`config.mk`:
```
export PLATFORM = ihp-sg13g2
export DESIGN_NAME = osc_freq_monitor
export DESIGN_NICKNAME = d
export VERILOG_FILES = /design/src/rtl/osc_freq_mon_pkg.sv /design/src/rtl/ref_edge_sync.sv /design/src/rtl/osc_freq_monitor.sv
export SDC_FILE = /design/constraint.sdc
export NUM_CORES = 1
export LEC_CHECK = 0
export ABC_CLOCK_PERIOD_IN_PS = 1700
export BUFFER_PORTS_ARGS = -buffer_cell sg13g2_buf_2
export CORE_UTILIZATION = 30
export CTS_CLUSTER_SIZE = 7
export DETAILED_ROUTE_END_ITERATION = 10
export SETUP_SLACK_MARGIN = 0.15
export SLEW_MARGIN = 20
export SYNTH_ARGS = -nofsm -noshare
export SYNTH_HDL_FRONTEND = slang
export SYNTH_SLANG_ARGS = --single-unit
```
`constraint.sdc`:
```
create_clock -name clk -period 1.7 [get_ports clk]
set_input_delay 0.51 -clock clk [delete_from_list [all_inputs] [get_ports clk]]
set_output_delay 0.51 -clock clk [all_outputs]
set_load 0.005 [all_outputs]
```
`src/rtl/osc_freq_mon_pkg.sv`:
```
// Shared state encoding and default constants for the oscillator frequency monitor.
// Defaults assume a 105 MHz oscillator measured against a 1 kHz reference tick.
package osc_freq_mon_pkg;

    typedef enum logic [1:0] {
        IDLE  = 2'd0,
        ARM   = 2'd1,
        COUNT = 2'd2,
        DONE  = 2'd3
    } state_t;

    localparam int DEF_CNT_W          = 24;
    localparam int DEF_REF_PERIODS    = 1;
    localparam int DEF_TIMEOUT_CYCLES = 1 << 20;
    localparam int NOM_EXP_COUNT      = 105000;
    localparam int DEF_EXP_MIN        = 99750;
    localparam int DEF_EXP_MAX        = 110250;

endpackage

```
`src/rtl/ref_edge_sync.sv`:
```
// Two-flop synchronizer plus registered rising-edge detect for the reference input.
// Latency: ref_in edge to ref_rise is 3 clk cycles; no backpressure.
module ref_edge_sync (
    input  logic clk,
    input  logic rst_n,
    input  logic ref_in,
    output logic ref_rise
);

    logic sync1_q;
    logic sync2_q;
    logic prev_q;
    logic rise_q;

    always_ff @(posedge clk or negedge rst_n) begin
        if (!rst_n) begin
            sync1_q <= 1'b0;
            sync2_q <= 1'b0;
            prev_q  <= 1'b0;
            rise_q  <= 1'b0;
        end else begin
            sync1_q <= ref_in;
            sync2_q <= sync1_q;
            prev_q  <= sync2_q;
            rise_q  <= sync2_q & ~prev_q;
        end
    end

    assign ref_rise = rise_q;

endmodule

```
`src/rtl/osc_freq_monitor.sv`:
```
// Counts clk cycles over REF_PERIODS reference periods; result strobes 1 cycle after the terminal edge.
// No backpressure; range_err is live only when OSC_FREQ_MON_RANGE_CHECK_EN is defined.
module osc_freq_monitor
    import osc_freq_mon_pkg::*;
#(
    parameter int CNT_W          = DEF_CNT_W,
    parameter int REF_PERIODS    = DEF_REF_PERIODS,
    parameter int TIMEOUT_CYCLES = DEF_TIMEOUT_CYCLES,
    parameter int EXP_MIN        = DEF_EXP_MIN,
    parameter int EXP_MAX        = DEF_EXP_MAX
) (
    input  logic             clk,
    input  logic             rst_n,
    input  logic             ref_in,
    input  logic             start,
    input  logic             continuous,
    output logic             busy,
    output logic             meas_valid,
    output logic [CNT_W-1:0] meas_count,
    output logic             meas_timeout,
    output logic             meas_ovf,
    output logic             range_err
);

    localparam int TMO_W = $clog2(TIMEOUT_CYCLES + 1);
    localparam int PER_W = $clog2(REF_PERIODS + 1);
    localparam logic [TMO_W-1:0] TMO_LAST = TMO_W'(TIMEOUT_CYCLES - 1);
    localparam logic [PER_W-1:0] PER_LAST = PER_W'(REF_PERIODS - 1);

    logic ref_rise;

    ref_edge_sync u_ref_edge_sync (
        .clk      (clk),
        .rst_n    (rst_n),
        .ref_in   (ref_in),
        .ref_rise (ref_rise)
    );

    state_t             state_q,   state_d;
    logic [CNT_W-1:0]   cnt_q,     cnt_d;
    logic [PER_W-1:0]   per_q,     per_d;
    logic [TMO_W-1:0]   tmo_q,     tmo_d;
    logic               ovf_q,     ovf_d;
    logic               busy_q,    busy_d;
    logic               valid_q,   valid_d;
    logic [CNT_W-1:0]   count_q,   count_d;
    logic               timeout_q, timeout_d;
    logic               movf_q,    movf_d;

    logic               cnt_at_max;
    logic [CNT_W-1:0]   cnt_inc;
    logic               tmo_hit;

    assign cnt_at_max = &cnt_q;
    assign cnt_inc    = cnt_at_max ? cnt_q : cnt_q + CNT_W'(1);
    assign tmo_hit    = (tmo_q == TMO_LAST);

    always_comb begin
        state_d   = state_q;
        cnt_d     = cnt_q;
        per_d     = per_q;
        tmo_d     = tmo_q;
        ovf_d     = ovf_q;
        busy_d    = busy_q;
        valid_d   = 1'b0;
        count_d   = count_q;
        timeout_d = timeout_q;
        movf_d    = movf_q;

        case (state_q)
            IDLE: begin
                tmo_d  = '0;
                busy_d = 1'b0;
                if (start) begin
                    state_d = ARM;
                    busy_d  = 1'b1;
                end
            end
            ARM: begin
                if (ref_rise) begin
                    state_d = COUNT;
                    cnt_d   = '0;
                    per_d   = '0;
                    ovf_d   = 1'b0;
                    tmo_d   = '0;
                end else if (tmo_hit) begin
                    state_d   = DONE;
                    valid_d   = 1'b1;
                    count_d   = '0;
                    timeout_d = 1'b1;
                    movf_d    = 1'b0;
                    busy_d    = continuous;
                end else begin
                    tmo_d = tmo_q + TMO_W'(1);
                end
            end
            COUNT: begin
                cnt_d = cnt_inc;
                if (cnt_at_max) begin
                    ovf_d = 1'b1;
                end
                // A reference edge on the timeout terminal cycle still counts as a live edge.
                if (ref_rise) begin
                    tmo_d = '0;
                    per_d = per_q + PER_W'(1);
                    if (per_q == PER_LAST) begin
                        state_d   = DONE;
                        valid_d   = 1'b1;
                        count_d   = cnt_inc;
                        timeout_d = 1'b0;
                        movf_d    = ovf_q | cnt_at_max;
                        busy_d    = continuous;
                    end
                end else if (tmo_hit) begin
                    state_d   = DONE;
                    valid_d   = 1'b1;
                    count_d   = '0;
                    timeout_d = 1'b1;
                    movf_d    = ovf_q;
                    busy_d    = continuous;
                end else begin
                    tmo_d = tmo_q + TMO_W'(1);
                end
            end
            DONE: begin
                tmo_d = '0;
                if (continuous) begin
                    state_d = ARM;
                    busy_d  = 1'b1;
                end else begin
                    state_d = IDLE;
                    busy_d  = 1'b0;
                end
            end
            default: begin
                state_d = IDLE;
                busy_d  = 1'b0;
            end
        endcase
    end

    always_ff @(posedge clk or negedge rst_n) begin
        if (!rst_n) begin
            state_q   <= IDLE;
            cnt_q     <= '0;
            per_q     <= '0;
            tmo_q     <= '0;
            ovf_q     <= 1'b0;
            busy_q    <= 1'b0;
            valid_q   <= 1'b0;
            count_q   <= '0;
            timeout_q <= 1'b0;
            movf_q    <= 1'b0;
        end else begin
            state_q   <= state_d;
            cnt_q     <= cnt_d;
            per_q     <= per_d;
            tmo_q     <= tmo_d;
            ovf_q     <= ovf_d;
            busy_q    <= busy_d;
            valid_q   <= valid_d;
            count_q   <= count_d;
            timeout_q <= timeout_d;
            movf_q    <= movf_d;
        end
    end

`ifdef OSC_FREQ_MON_RANGE_CHECK_EN
    localparam logic [CNT_W-1:0] EXP_MIN_C = CNT_W'(EXP_MIN);
    localparam logic [CNT_W-1:0] EXP_MAX_C = CNT_W'(EXP_MAX);

    logic range_q, range_d;

    always_comb begin
        range_d = range_q;
        if (valid_d) begin
            range_d = (count_d < EXP_MIN_C) | (count_d > EXP_MAX_C) | timeout_d | movf_d;
        end
    end

    always_ff @(posedge clk or negedge rst_n) begin
        if (!rst_n) begin
            range_q <= 1'b0;
        end else begin
            range_q <= range_d;
        end
    end

    assign range_err = range_q;
`else
    assign range_err = 1'b0;
`endif

    assign busy         = busy_q;
    assign meas_valid   = valid_q;
    assign meas_count   = count_q;
    assign meas_timeout = timeout_q;
    assign meas_ovf     = movf_q;

endmodule
```
`ihp-sg13g2_excerpts/config.mk`:
```
# Some lines of ihp-sg13g2/config.mk
# A value set with ?= is a default, which the design's own settings replace.
export DONT_USE_CELLS += \
sg13g2_lgcp_1 \
sg13g2_sighold \
sg13g2_slgcp_1 \
sg13g2_dfrbp_2
export CORE_MARGIN ?= 17.5
export PLACE_DENSITY ?= 0.65
export MIN_ROUTING_LAYER    ?= Metal2
export MAX_ROUTING_LAYER    ?= Metal5
```
`ihp-sg13g2_excerpts/tech.lef`:
```
# Some lines of ihp-sg13g2/lef/sg13g2_tech.lef
LAYER Metal1
  TYPE ROUTING ;
  DIRECTION HORIZONTAL ;
  PITCH 0.42 ;
  WIDTH 0.16 ;
END Metal1
LAYER Metal2
  TYPE ROUTING ;
  DIRECTION VERTICAL ;
  PITCH 0.48 ;
  WIDTH 0.20 ;
END Metal2
LAYER Metal3
  TYPE ROUTING ;
  DIRECTION HORIZONTAL ;
  PITCH 0.42 ;
  WIDTH 0.20 ;
END Metal3
LAYER Metal4
  TYPE ROUTING ;
  DIRECTION VERTICAL ;
  PITCH 0.48 ;
  WIDTH 0.20 ;
END Metal4
LAYER Metal5
  TYPE ROUTING ;
  DIRECTION HORIZONTAL ;
  PITCH 0.42 ;
  WIDTH 0.20 ;
END Metal5
# Some lines of ihp-sg13g2/lef/sg13g2_stdcell.lef
SITE CoreSite
  CLASS CORE ;
  SIZE 0.48 BY 3.78 ;
END CoreSite
```
`ihp-sg13g2_excerpts/setRC.tcl`:
```
# Some lines of ihp-sg13g2/setRC.tcl
# kohm/um and pF/um, for estimates until the routed wires are extracted.
set_layer_rc -layer Metal2 -resistance 2.53519E-03 -capacitance 1.69121E-04
set_layer_rc -layer Metal3 -resistance 1.54329E-03 -capacitance 1.82832E-04
set_layer_rc -layer Metal4 -resistance 6.31424E-04 -capacitance 1.66454E-04
set_layer_rc -layer Metal5 -resistance 6.84051E-04 -capacitance 8.57431E-05
set_wire_rc -signal -resistance 2.07259E-03 -capacitance 1.73072E-04
set_wire_rc -clock -resistance 2.48603E-03 -capacitance 1.44812E-04
```
`ihp-sg13g2_excerpts/cells.lib`:
```
/* Parts of the Liberty data used for synthesis and timing (excerpt, values as in the source).
   Cells: for some kinds of gate, the type with the most total area after synthesis (run 1). Some
   cells of the worst setup path after synthesis (run 1) are included. Delay tables are given for
   some arcs of that path. Further tables are examples, with their first few index points only.
   Everything else is left out. */
/* ihp-sg13g2/lib/sg13g2_stdcell_typ_1p20V_25C.lib */
library (sg13g2_stdcell_typ_1p20V_25C) {
  delay_model : table_lookup;
  capacitive_load_unit (1,pf);
  leakage_power_unit : "1pW";
  time_unit : "1ns";
  voltage_unit : "1V";
  nom_temperature : 25;
  nom_voltage : 1.2;
  operating_conditions (sg13g2_stdcell_typ_1p20V_25C) {
    process : 1;
    temperature : 25;
    voltage : 1.2;
  }
  power_lut_template (POWER_7x7ds1) {
    variable_1 : input_transition_time;
    variable_2 : total_output_net_capacitance;
  }
  lu_table_template (TIMING_DELAY_7x7ds1) {
    variable_1 : input_net_transition;
    variable_2 : total_output_net_capacitance;
  }
  power_lut_template (passive_POWER_7x1ds1) {
    variable_1 : input_transition_time;
  }
  cell (sg13g2_a21oi_1) {
    area : 9.072;
    cell_leakage_power : 114.477;
    pin (Y) {
      direction : "output";
      function : "!((A1*A2)+B1)";
      internal_power () {
        related_pin : "B1";
        rise_power (POWER_7x7ds1) {
          index_1 ("0.0186, 0.0966, 0.174");
          index_2 ("0.001, 0.0234");
          values ( \
            "0.00220478, 0.00264468", \
            "0.00214634, 0.00240001", \
            "0.00229774, 0.00232475" \
          );
        }
      }
    }
    pin (A1) {
      direction : "input";
      capacitance : 0.00301392;
      rise_capacitance : 0.00298592;
      fall_capacitance : 0.00304192;
    }
    pin (A2) {
      direction : "input";
      capacitance : 0.00304949;
      rise_capacitance : 0.00309582;
      fall_capacitance : 0.00300316;
    }
    pin (B1) {
      direction : "input";
      capacitance : 0.00287829;
      rise_capacitance : 0.0029488;
      fall_capacitance : 0.00280779;
    }
  }
  cell (sg13g2_a21oi_2) {
    area : 14.5152;
    pin (Y) {
      direction : "output";
      function : "!((A1*A2)+B1)";
      timing () {
        related_pin : "A2";
        timing_sense : negative_unate;
        timing_type : combinational;
        cell_rise (TIMING_DELAY_7x7ds1) {
          index_1 ("0.0186, 0.0966, 0.174, 0.3294, 0.6408, 1.263, 2.5074");
          index_2 ("0.001, 0.0468, 0.078, 0.1296, 0.216, 0.36, 0.6");
          values ( \
            "0.0509954, 0.185723, 0.276053, 0.425305, 0.674506, 1.09062, 1.78287", \
            "0.0785486, 0.218856, 0.309313, 0.458601, 0.708429, 1.12431, 1.81796", \
            "0.0945351, 0.246691, 0.338073, 0.487466, 0.737381, 1.15398, 1.84574", \
            "0.115043, 0.29586, 0.39299, 0.545452, 0.796008, 1.21197, 1.90491", \
            "0.139365, 0.374467, 0.487033, 0.653668, 0.913164, 1.33236, 2.02566", \
            "0.166534, 0.485578, 0.62723, 0.82579, 1.11708, 1.55978, 2.26214", \
            "0.203125, 0.633946, 0.824522, 1.08217, 1.43557, 1.9471, 2.70491" \
          );
        }
      }
    }
    pin (A1) {
      direction : "input";
      capacitance : 0.00581304;
      rise_capacitance : 0.00575811;
      fall_capacitance : 0.00586796;
    }
    pin (A2) {
      direction : "input";
      capacitance : 0.00608028;
      rise_capacitance : 0.00617136;
      fall_capacitance : 0.0059892;
    }
    pin (B1) {
      direction : "input";
      capacitance : 0.00564011;
      rise_capacitance : 0.00578165;
      fall_capacitance : 0.00549856;
    }
  }
  cell (sg13g2_buf_8) {
    area : 23.5872;
    pin (X) {
      direction : "output";
      function : "A";
      timing () {
        related_pin : "A";
        timing_sense : positive_unate;
        timing_type : combinational;
        cell_rise (TIMING_DELAY_7x7ds1) {
          index_1 ("0.0186, 0.0966, 0.174, 0.3294, 0.6408, 1.263, 2.5074");
          index_2 ("0.001, 0.1872, 0.312, 0.5184, 0.864, 1.44, 2.4");
          values ( \
            "0.0558704, 0.128711, 0.172578, 0.244419, 0.365035, 0.565099, 0.898737", \
            "0.0936785, 0.167695, 0.211413, 0.283443, 0.403843, 0.604508, 0.938082", \
            "0.118276, 0.194256, 0.23788, 0.309986, 0.430223, 0.630608, 0.964049", \
            "0.153844, 0.234287, 0.277558, 0.348997, 0.468887, 0.668695, 1.00243", \
            "0.202884, 0.292883, 0.335451, 0.406911, 0.526009, 0.725633, 1.05896", \
            "0.269509, 0.377137, 0.419155, 0.489546, 0.608051, 0.806617, 1.13888", \
            "0.359444, 0.487487, 0.536873, 0.606497, 0.725066, 0.923544, 1.25452" \
          );
        }
      }
    }
    pin (A) {
      direction : "input";
      capacitance : 0.00856578;
      rise_capacitance : 0.00870885;
      fall_capacitance : 0.00842272;
    }
  }
  cell (sg13g2_dfrbpq_1) {
    area : 48.9888;
    cell_leakage_power : 510.516;
    pin (Q) {
      direction : "output";
      function : "IQ";
    }
    pin (CLK) {
      direction : "input";
      capacitance : 0.00276968;
      rise_capacitance : 0.00296935;
      fall_capacitance : 0.00253673;
      internal_power () {
        rise_power (passive_POWER_7x1ds1) {
          index_1 ("0.0186, 0.0966, 0.174");
          values ( \
            "0.0110468, 0.0106605, 0.0106869" \
          );
        }
      }
    }
    pin (D) {
      direction : "input";
      capacitance : 0.00141962;
      rise_capacitance : 0.00140953;
      fall_capacitance : 0.00142972;
    }
    pin (RESET_B) {
      direction : "input";
      capacitance : 0.00508666;
      rise_capacitance : 0.00509659;
      fall_capacitance : 0.00507838;
    }
    ff (IQ,IQN) {
      clear : "RESET_B'";
      clocked_on : "CLK";
      next_state : "D";
    }
  }
  cell (sg13g2_nand4_1) {
    area : 10.8864;
    pin (Y) {
      direction : "output";
      function : "!(A*B*C*D)";
      timing () {
        related_pin : "A";
        timing_sense : negative_unate;
        timing_type : combinational;
        cell_fall (TIMING_DELAY_7x7ds1) {
          index_1 ("0.0186, 0.0966, 0.174, 0.3294, 0.6408, 1.263, 2.5074");
          index_2 ("0.001, 0.0234, 0.039, 0.0648, 0.108, 0.18, 0.3");
          values ( \
            "0.0571422, 0.23621, 0.358715, 0.560983, 0.899797, 1.46363, 2.40448", \
            "0.0832838, 0.269501, 0.392465, 0.595222, 0.934148, 1.49842, 2.43911", \
            "0.101703, 0.302745, 0.426483, 0.629321, 0.968394, 1.53301, 2.47339", \
            "0.128065, 0.362824, 0.492718, 0.69756, 1.03638, 1.60097, 2.54196", \
            "0.166688, 0.458366, 0.607765, 0.829731, 1.17673, 1.74079, 2.68016", \
            "0.222943, 0.598115, 0.783269, 1.04512, 1.43144, 2.02012, 2.9652", \
            "0.306275, 0.798252, 1.03454, 1.36326, 1.83016, 2.50546, 3.51282" \
          );
        }
      }
    }
    pin (A) {
      direction : "input";
      capacitance : 0.00287103;
      rise_capacitance : 0.00290247;
      fall_capacitance : 0.00283958;
    }
    pin (B) {
      direction : "input";
      capacitance : 0.00301034;
      rise_capacitance : 0.00310698;
      fall_capacitance : 0.00291369;
    }
    pin (C) {
      direction : "input";
      capacitance : 0.00302907;
      rise_capacitance : 0.00313842;
      fall_capacitance : 0.00291972;
    }
    pin (D) {
      direction : "input";
      capacitance : 0.00299934;
      rise_capacitance : 0.00312127;
      fall_capacitance : 0.00287742;
    }
  }
  cell (sg13g2_o21ai_1) {
    area : 9.072;
    cell_leakage_power : 126.64;
    pin (Y) {
      direction : "output";
      function : "!((A1+A2)*B1)";
    }
    pin (A1) {
      direction : "input";
      capacitance : 0.00337155;
      rise_capacitance : 0.00346418;
      fall_capacitance : 0.00327892;
    }
    pin (A2) {
      direction : "input";
      capacitance : 0.0033406;
      rise_capacitance : 0.00352754;
      fall_capacitance : 0.00315366;
    }
    pin (B1) {
      direction : "input";
      capacitance : 0.00320963;
      rise_capacitance : 0.00329962;
      fall_capacitance : 0.00311964;
    }
  }
  cell (sg13g2_xnor2_1) {
    area : 14.5152;
    cell_leakage_power : 194.767;
    pin (Y) {
      direction : "output";
      function : "!(A^B)";
    }
    pin (A) {
      direction : "input";
      capacitance : 0.00562179;
      rise_capacitance : 0.00565498;
      fall_capacitance : 0.0055886;
    }
    pin (B) {
      direction : "input";
      capacitance : 0.00508831;
      rise_capacitance : 0.00510961;
      fall_capacitance : 0.00506701;
    }
  }
}
```
[Yosys cells after proc, flatten, opt, wreduce, memory -nomap -nowiden]
Cells that the tools add are included.
Operators by class
  bitwise gates (word level): 3
  muxes and demuxes: 46
  reduce and logical (&&, ||, !) cells: 12
  add/sub/neg operators: 3
  eq/ne operators: 13
Operators by type and width (number)
  $mux 24: 6
  $pmux 24 s2: 2
  $mux 21: 2
  $pmux 21 s2: 1
  $add 24x1->24 const B: 1
  $reduce_and 24->1: 1
  $mux 1: 23
  $add 21x1->21 const B: 1
  $eq 21x20->1 const B: 1
  $mux 2: 5
  $pmux 1 s2: 5
  $reduce_and 3->1: 3
  $ne 2x2->1 const B: 4
  $pmux 2 s4: 1
  $ne 3x2->1 const B: 2
  $reduce_and 2->1: 3
  $reduce_and 5->1: 1
  $eq 2x2->1 const B: 2
  $ne 2x1->1 const B: 2
  $pmux 1 s4: 1
  $reduce_or 2->1: 2
  $ne 3x3->1 const B: 1
  $eq 2x1->1 const B: 1
  $logic_not 2->1: 1
  other kinds (5): 5
Storage, ports and cells
  output and inout port bits: 29
  bits in registers: 81
  input port bits: 5

[Longest topological paths before layout]
Gate-level depths: netlist (run 1).
  word-level depth: 5
  gate-level depth with buffers: 9

[Hierarchy]
From an unflattened synthesis (run 1), not the netlist that was laid out.
Unflattened totals
  cell total of the unflattened synthesis: 521
  area total of the unflattened synthesis: 8342.3 um^2
By module, submodules not included
  osc_freq_monitor: area each 8133.7 um^2, times used 1, cells an instance 516
  ref_edge_sync: area each 208.7 um^2, times used 1, cells an instance 5

[Worst setup path after synthesis (run 1)]
OpenSTA, ideal clock, no wires.
  path type: register to register
  from: register cnt_q[1]
  to: register cnt_q[23]
  period minus slack after synthesis: 1360 ps
  data arrival time: 1238 ps
  setup time: 122 ps
  stages on the path, launching flop included: 9
  slack: 340 ps
  path through: dfrbpq_1 > buf_16 > nand4_1 > buf_4 > nor4_2 > buf_8 > nand4_1 > nand2b_1 > a21oi_2
Between the ends
  longest elaborated chain between the ends: 3
  elaborated cells on any way between the ends: 4
RTL lines
  start, declared: RTL line osc_freq_monitor.sv:40  | logic [CNT_W-1:0] cnt_q, cnt_d;
  start signal, assigned: RTL line osc_freq_monitor.sv:156  | cnt_q <= cnt_d;
  $add 24x1->24 or $reduce_and 24->1 (tied branches): RTL line osc_freq_monitor.sv:55, osc_freq_monitor.sv:54
  $mux 24 *: RTL line osc_freq_monitor.sv:55  | assign cnt_inc = cnt_at_max ? cnt_q : cnt_q + CNT_W'(1);
  $pmux 24 s2 *: RTL line osc_freq_monitor.sv:70  | case (state_q)
Every way passes the cells marked *; elsewhere a longest branch is shown, timed or not.
A chain may end at the register's enable or synchronous reset.

[Final worst setup path (run 1)]
  from: register cnt_q[4]
  to: register count_q[13] (netlist: meas_count[13])
Between the ends
  longest elaborated chain between the ends: 5
  elaborated cells on any way between the ends: 6
RTL lines
  $add 24x1->24 or $reduce_and 24->1 (tied branches): RTL line osc_freq_monitor.sv:55, osc_freq_monitor.sv:54
  $mux 24 *: RTL line osc_freq_monitor.sv:55
  $mux 24 *: RTL line osc_freq_monitor.sv:106  | if (per_q == PER_LAST) begin
  $mux 24 *: RTL line osc_freq_monitor.sv:103  | if (ref_rise) begin
  $pmux 24 s2 *: RTL line osc_freq_monitor.sv:70
  end signal, assigned: RTL line osc_freq_monitor.sv:162  | count_q <= count_d;
  end, declared: RTL line osc_freq_monitor.sv:46  | logic [CNT_W-1:0] count_q, count_d;
Every way passes the cells marked *; elsewhere a longest branch is shown, timed or not. The select of a mux whose other input is x is not followed.

[The excerpt's cells in the synthesized netlist (run 1)]
Instances and area
  dfrbpq_1: number 81, total area 3968.1 um^2
  a21oi_1: number 60, total area 544.3 um^2
  o21ai_1: number 55, total area 499.0 um^2
  xnor2_1: number 20, total area 290.3 um^2
  nand4_1: number 15, total area 163.3 um^2
  buf_8: number 5, total area 117.9 um^2
  a21oi_2: number 1, total area 14.5 um^2
  types not in the excerpt (29): number 256, total area 2396.5 um^2
  total: number 493, total area 7993.9 um^2

[Cell delays on the worst setup path before layout (run 1)]
OpenSTA, ideal clock, no wires.
Start of the path
  path type: register to register
  clock arrival at the launching flip-flop: 0.0000 ns
Arc by arc
  dfrbpq_1: pins CLK to Q, transitions rise to rise, input transition 0.0000 ns, load capacitance 0.0173 pF, arc delay 0.1948 ns, output arrival 0.1948 ns
  buf_16: pins A to X, transitions rise to rise, input transition 0.0798 ns, load capacitance 0.0255 pF, arc delay 0.0904 ns, output arrival 0.2853 ns
  nand4_1: pins A to Y, transitions rise to fall, input transition 0.0232 ns, load capacitance 0.0036 pF, arc delay 0.0791 ns, output arrival 0.3644 ns
  buf_4: pins A to X, transitions fall to fall, input transition 0.0790 ns, load capacitance 0.0226 pF, arc delay 0.1066 ns, output arrival 0.4710 ns
  nor4_2: pins A to Y, transitions fall to rise, input transition 0.0340 ns, load capacitance 0.0314 pF, arc delay 0.2987 ns, output arrival 0.7697 ns
  buf_8: pins A to X, transitions rise to rise, input transition 0.3250 ns, load capacitance 0.0310 pF, arc delay 0.1658 ns, output arrival 0.9355 ns
  nand4_1: pins C to Y, transitions rise to fall, input transition 0.0425 ns, load capacitance 0.0052 pF, arc delay 0.1208 ns, output arrival 1.0563 ns
  nand2b_1: pins A_N to Y, transitions fall to fall, input transition 0.1013 ns, load capacitance 0.0060 pF, arc delay 0.1176 ns, output arrival 1.1739 ns
  a21oi_2: pins A2 to Y, transitions fall to rise, input transition 0.0519 ns, load capacitance 0.0014 pF, arc delay 0.0640 ns, output arrival 1.2379 ns
End of the path
  data arrival time: 1.2379 ns
  data required time: 1.5782 ns
  slack: 0.3404 ns

==> qor.txt, run 1 <==
Vias: 3,710
GP Congestion: 0.458
Reg-to-reg slack, setup: 280 ps
Gate Count Post-Synth: 493
Hold Crit Start: u_ref_edge_sync.sync1_q$_DFF_PN0_
Post-synthesis mux area share: 0.00454
Worst min-delay path class: flip-flop to flip-flop
Filler cells: 1,662
Post-layout min period: 1420 ps
Final hold vios: 0
Worst rel slew slack: 0.779
Area grow syn2layout: 14.0%
Routed Wire Length: 14,400 µm
Share of post-route cells with drive strength above 1: 0.122
Syn Area/Cell: 16.2 µm²
Mapped Area: 7990 µm²
PortBufs: 32
Netlist cell types: 36
Simple-gate share of the synthesized area: 0.197
Clk slew on worst S/H paths: 30 ps
Total GRT Usage: 0.0513
Max_cap viols: 0
Die Ht: 198 µm
RSZ-0062 raised after global routing: false
CTS tree: done
Largest net degree at the start of global routing: 17
Total of warnings raised by yosys: 1
Reg2Reg Depth: 6
Clock root cell: buf_8
Compound-Gate Fraction of Synth Area: 0.177
CTS sink count: 81
Power per standard cell area: 613 nW/µm²
Worst Tran Pin Value: 555 ps
Leak: 1090 nW
Worst-Skew Late Latency: 300 ps
DP HPWL: 10,800 µm
Die W: 198 µm
Final ANT Viol Nets: 0
Iteration-0 DRC Markers: 210
Syn Nets: 498
Fin Clk Skew: 4.20 ps
Die ar.: 39,300 µm²
Violated checks: fanout limit
VDD IR max: 14,100 µV
Wire length on Metal3: 6420 µm
WHS Endpoint: u_ref_edge_sync.sync2_q$_DFF_PN0_
WL/cell: 25.1 µm
Vias in the first global route: 3,800
# diodes: 0
Antenna violations before repair: 0
Max Slew Vio Count: 0
Metal4 wire length: 292 µm
Via density: 6.46
Synthesized flop and latch total: 81
Hold WS: 192 ps
Cell Rows: 42
R2r endpoint: meas_count[13]$_DFFE_PN0P_
Core area: 25,800 µm²
Top_reg_cell synth: dfrbpq_1
Arrival time worst endpoint: 1590 ps
Largest family of logic cells by synthesized area: simple AND/OR/NAND/NOR gates
Fin crit share: 0.835
WL Metal2: 7680 µm
Setup TNS: 0 ps
First-pass DRT Iterations: 4
Worst Path Required: 1880 ps
H-tree depth: 4
Crit path launch type: flip-flop
XOR/XNOR Fraction of Synth Area: 0.0381
CTS Buf Count: 17
Status: finished with violations
Reg2Reg Launch Point: cnt_q[4]$_DFFE_PN0P_
I/O Pins: 34
Hold path cells: 0
Total gr overflow: 0
Post-CTS Hold Fix Bufs: 0
TAP cells: 0
Nets@finish: 566
Finish-stage setup viols: 0
Clock tree buffer depth: 2
Worst-path maximum fanout: 7
DRC errors left: 0
Max-fanout violation count: 1
Worst setup EP type: flip-flop
Starting Density: 0.309
WS Path Type: flip-flop to flip-flop
Max frequency: 705 MHz
First-pass GRT wire length: 23,300 µm
Sequential area share after synthesis: 0.496
[report_power, final]
group	internal [mW]	switching (mW)
logic	0.237	0.399
clock network	1.43	0.643
registers	2.80	0.0685
total	4.47	1.11
[final cells by class]
type                            count  area [µm²]  area share
Multi-Input combinational cell    333        3360       0.369
Clock buffer                       17         749      0.0822
Tie cell                            1        7.26    0.000796
Timing Repair Buffer               96         777      0.0852
Clock inverter                     15        81.6     0.00896
Sequential cell                    81        3970       0.436
Inverter                           31         169      0.0185
[stage by stage]
| step | std cells | cell area, µm² | utilization | total power [mW] | setup slack, ps |
|---|---|---|---|---|---|
| floorplan | 493 | 7990 | - | 3.34 | 340 |
| global placement | 536 | 8200 | 0.318 | 3.51 | 267 |
| detailed placement | 536 | 8200 | 0.318 | 3.53 | 201 |
| CTS | 568 | 9040 | 0.350 | 5.63 | 199 |
| global route | 574 | 9120 | 0.353 | 5.80 | 171 |
| finish | 574 | 9120 | 0.353 | 5.58 | 281 |
[worst max-delay path, cell delays in order, from the launching register on]
cell and delay (ps):
dfrbpq_1 230, nand4_1 190, buf_1 150, nor4_2 300, nand3_1 210, nand3b_1 140
nand4_1 70
[cells in the final DEF, fill, tap and decap left out]
cell	instances
buf_8	1
a221oi_1	2
dfrbpq_1	79
buf_4	1
mux2_1	2
dfrbpq_2	2
tielo	1
nand2_2	1
nor4_2	4
and4_2	1
and4_1	4
and2_1	7
a21oi_1	60
buf_2	40
nor3_1	10
buf_1	55
a22oi_1	8
or2_1	5
buf_16	16
a21o_1	19
nor2b_1	4
nand3_1	28
nand2b_1	5
nor4_1	4
or4_1	3
or3_1	6
nor2_1	27
a21oi_2	1
nand4_1	15
xor2_1	1
nand2_1	29
nand3b_1	5
inv_1	46
and3_1	4
xnor2_1	20
o21ai_1	55
nor3_2	3
[metal layers]
layer   track usage  vias up  share of wire
Metal1            -     1924              -
Metal2        0.127     1711           0.53
Metal3       0.0820       73           0.45
Metal4     0.000451        2          0.020
Metal5            0        -        0.00056
[sequential cells by signal (all words and copies together), names as in the netlist, 2 cells and up]
register,count
state_q,2
tmo_q,21
cnt_q,24
meas_count,24
[repair_timing]
action	CTS	global route
setup buffers	0	6
gates resized for setup	0	8
setup endpoints to repair	0	43
[cell families after synthesis]
group / Yosys count
other cells: 1
xor+xnor: 21
compound gates: 145
flops: 81
mux: 2
buf+inv: 78
simple gates: 165
[cell usage after synthesis (6+ instances only)]
library cell | count | area (µm²)
nand3_1 | 28 | 254
nor3_1 | 12 | 109
o21ai_1 | 55 | 499
xnor2_1 | 20 | 290
buf_2 | 10 | 90.7
and2_1 | 7 | 63.5
nor2_1 | 27 | 196
nand2_1 | 29 | 210
inv_1 | 31 | 169
a21o_1 | 19 | 241
buf_1 | 26 | 189
or3_1 | 6 | 76.2
a22oi_1 | 8 | 86.8
dfrbpq_1 | 81 | 3970
nand4_1 | 15 | 163
a21oi_1 | 60 | 544
[worst max-delay path by stage]
stage | startpoint | to
2_1_floorplan | cnt_q[1]$_DFFE_PN0P_ | cnt_q[23]$_DFFE_PN0P_
3_3_place_gp | tmo_q[1]$_DFFE_PN0P_ | meas_count[15]$_DFFE_PN0P_
3_5_place_dp | tmo_q[1]$_DFFE_PN0P_ | meas_count[15]$_DFFE_PN0P_
4_1_cts | tmo_q[1]$_DFFE_PN0P_ | meas_count[22]$_DFFE_PN0P_
5_1_grt | state_q[1]$_DFFE_PN0P_ | meas_count[22]$_DFFE_PN0P_
6_report | cnt_q[4]$_DFFE_PN0P_ | meas_count[13]$_DFFE_PN0P_
Note: power is estimated with default switching activity, not from simulation.
==> run 2: changes to the inputs <==
--- a/config.mk
+++ b/config.mk
@@ -5,7 +5,7 @@
 export SDC_FILE = /design/constraint.sdc
 export NUM_CORES = 1
 export LEC_CHECK = 0
-export ABC_CLOCK_PERIOD_IN_PS = 1700
+export ABC_CLOCK_PERIOD_IN_PS = 1400
 export BUFFER_PORTS_ARGS = -buffer_cell sg13g2_buf_2
 export CORE_UTILIZATION = 30
 export CTS_CLUSTER_SIZE = 7
==> constraint.sdc (replaced) <==
create_clock -name clk -period 1.4 [get_ports clk]
set_input_delay 0.42 -clock clk [delete_from_list [all_inputs] [get_ports clk]]
set_output_delay 0.42 -clock clk [all_outputs]
set_load 0.005 [all_outputs]
==> run 2 against run 1 <==
The run still ends with fanout limit unresolved; hold slack got worse by 0.54 ps; clock skew rose by 1.2 ps; critical path depth did not move; final cell count rose by 11%; flip-flop and latch count did not move; design area rose by 10%; sequential power rose by 22%; maximum frequency rose by 5.8%; global-route usage rose by 0.24 points; non-clock buffer count rose by 63; largest cell class unchanged.
==> qor.txt, run 2 (synthesis results as in run 1) <==
Worst Tran Pin Value: 231 ps (was 555 ps)
Area grow syn2layout: 25.6% (was 14.0%)
Slowest stage delay, CP: 230 ps (was 300 ps)
Final core occ: 0.389 (was 0.353)
Fin Clk Skew: 5.42 ps (was 4.20 ps)
Clock root cell: buf_8 (unchanged)
Max-fanout violation count: 1 (unchanged)
Die ar.: 39,300 µm² (unchanged)
Placed inst area: 8560 µm² (was 8200 µm²)
Metal4 wire length: 544 µm (was 292 µm)
H-tree depth: 4 (unchanged)
Finish-stage setup viols: 0 (unchanged)
WS Path Type: flip-flop to flip-flop (unchanged)
Core area: 25,800 µm² (unchanged)
RSZ-0062 raised after global routing: true (was false)
# diodes: 0 (unchanged)
Most common cell after layout, fill and taps aside: buf_1 (was dfrbpq_1)
Max Slew Vio Count: 0 (unchanged)
TAP cells: 0 (unchanged)
Max frequency: 746 MHz (was 705 MHz)
Vias: 3,963 (was 3,710)
CTS Buf Count: 17 (unchanged)
Final hold vios: 0 (unchanged)
Cells after DPL: 565 (was 536)
Setup TNS: 0 ps (unchanged)
Leak: 1040 nW (was 1090 nW)
Hold WS: 192 ps (about the same)
CTS tree: done (unchanged)
Vias in the first global route: 3,988 (was 3,800)
DRC errors left: 0 (unchanged)
Dpl ws: 24.6 ps (was 201 ps)
Worst-Skew Late Latency: 300 ps (about the same)
GP Congestion: 0.458 (about the same)
Post-CTS Hold Fix Bufs: 0 (unchanged)
WL/cell: 24.9 µm (was 25.1 µm)
Worst min-delay path class: flip-flop to flip-flop (unchanged)
First-pass DRT Iterations: 4 (unchanged)
Total gr overflow: 0 (unchanged)
Wire length on Metal3: 6780 µm (was 6420 µm)
Final ANT Viol Nets: 0 (unchanged)
Worst Path Required: 1580 ps (was 1880 ps)
Post-layout min period: 1340 ps (was 1420 ps)
Iteration-0 DRC Markers: 239 (was 210)
Clock tree buffer depth: 2 (unchanged)
Total power: 6.93 mW (was 5.58 mW)
Die Ht: 198 µm (unchanged)
Max_cap viols: 0 (unchanged)
Status: finished with violations (unchanged)
Nets@finish: 629 (was 566)
Worst-path maximum fanout: 8 (was 7)
Filler cells: 1,623 (was 1,662)
Fin crit share: 0.958 (was 0.835)
Largest net degree at the start of global routing: 17 (unchanged)
WL Metal2: 8540 µm (was 7680 µm)
First-pass GRT wire length: 24,500 µm (was 23,300 µm)
Arrival time worst endpoint: 1520 ps (was 1590 ps)
VDD IR max: 11,100 µV (was 14,100 µV)
Worst rel slew slack: 0.908 (was 0.779)
Fin cells: 637 (was 574)
PortBufs: 32 (unchanged)
Routed Wire Length: 15,900 µm (was 14,400 µm)
DP HPWL: 11,300 µm (was 10,800 µm)
Via density: 6.22 (was 6.46)
Crit path launch type: flip-flop (unchanged)
Violated checks: fanout limit (unchanged)
I/O Pins: 34 (unchanged)
Slowest stage cell, crit path: a221oi_1 (was nor4_2)
CP top delay family: simple AND/OR/NAND/NOR gates (unchanged)
CTS sink count: 81 (unchanged)
Fin area: 10,000 µm² (was 9120 µm²)
Most frequent cells in the layout: 89 x buf_1, 66 x dfrbpq_1, 55 x o21ai_1, 55 x buf_2, 45 x inv_1 (was 79 x dfrbpq_1, 60 x a21oi_1, 55 x o21ai_1, 55 x buf_1, 46 x inv_1)
Starting Density: 0.309 (unchanged)
Total GRT Usage: 0.0537 (was 0.0513)
CP Cell Sequence: nand4_1 -> nor4_2 -> buf_2 -> nand3_1 -> a221oi_1 -> a21o_1 (was nand4_1 -> buf_1 -> nor4_2 -> nand3_1 -> nand3b_1 -> nand4_1)
Max layer used: Metal4 (was Metal5)
Worst Path Buf+Inv: 1 (unchanged)
Power per standard cell area: 690 nW/µm² (was 613 nW/µm²)
Share of post-route cells with drive strength above 1: 0.240 (was 0.122)
Antenna violations before repair: 0 (unchanged)
Setup ws final: 59.0 ps (was 281 ps)
Die W: 198 µm (unchanged)
Worst setup EP type: flip-flop (unchanged)
Clk slew on worst S/H paths: 30 ps (about the same)
Cell Rows: 42 (unchanged)
==> run 2: changes by cell type in the layout (fill, tap and decap cells not counted), moves of 4 or more <==
cell / change
buf_2: +15
a21oi_1: -21
nor3_2: +4
nor2_1: -5
nor3_1: -4
a21oi_2: +21
dfrbpq_2: +13
buf_8: +11
dfrbpq_1: -13
nor2_2: +5
buf_1: +34
==> run 2: worst paths after layout <==
check | cells past startpoint | endpoint | slack (ps) | start
worst max-delay path | 6 | meas_count[18]$_DFFE_PN0P_ | 60 | cnt_q[13]$_DFFE_PN0P_
worst min-delay path | 0 | u_ref_edge_sync.sync2_q$_DFF_PN0_ | 190 | u_ref_edge_sync.sync1_q$_DFF_PN0_
worst max register to register | 6 | meas_count[18]$_DFFE_PN0P_ | 60 | cnt_q[13]$_DFFE_PN0P_
worst min register to register | 0 | u_ref_edge_sync.sync2_q$_DFF_PN0_ | 190 | u_ref_edge_sync.sync1_q$_DFF_PN0_
max in group asynchronous | 3 | meas_count[9]$_DFFE_PN0P_ | 630 | rst_n
min in group asynchronous | 1 | tmo_q[8]$_DFFE_PN0P_ | 380 | rst_n
==> run 2: where the power goes <==
| group | internal, mW | switching [mW] |
|---|---|---|
| registers | 3.41 | 0.0895 |
| logic | 0.369 | 0.527 |
| clock network | 1.74 | 0.788 |
==> run 2: area by class of cell <==
| type | count | area (µm²) | share of cell area |
|---|---|---|---|
| Timing Repair Buffer | 159 | 1460 | 0.146 |
| Inverter | 31 | 171 | 0.0170 |
| Tie cell | 1 | 7.26 | 0.000723 |
| Clock buffer | 17 | 749 | 0.0746 |
| Sequential cell | 81 | 4000 | 0.398 |
| Multi-Input combinational cell | 333 | 3570 | 0.356 |
| Clock inverter | 15 | 81.6 | 0.00813 |
==> run 2: worst register-to-register path, stage by stage, from the launching register on <==
cell and delay (ps):
dfrbpq_2 210, nand4_1 200, nor4_2 170, buf_2 150
nand3_1 130, a221oi_1 230, a21o_1 120
==> run 2: repair_timing <==
item / in CTS / in global routing
pin swaps: 13 / 51
endpoints found under the setup margin: 58 / 70
endpoints found under the hold margin: 0 / 0
setup buffers: 16 / 24
gates resized for setup: 16 / 62
==> run 2: metal layers <==
| layer | vias up | track usage |
|---|---|---|
| Metal5 | - | 0 |
| Metal4 | 0 | 0.00372 |
| Metal1 | 2051 | - |
| Metal2 | 1817 | 0.129 |
| Metal3 | 95 | 0.0869 |
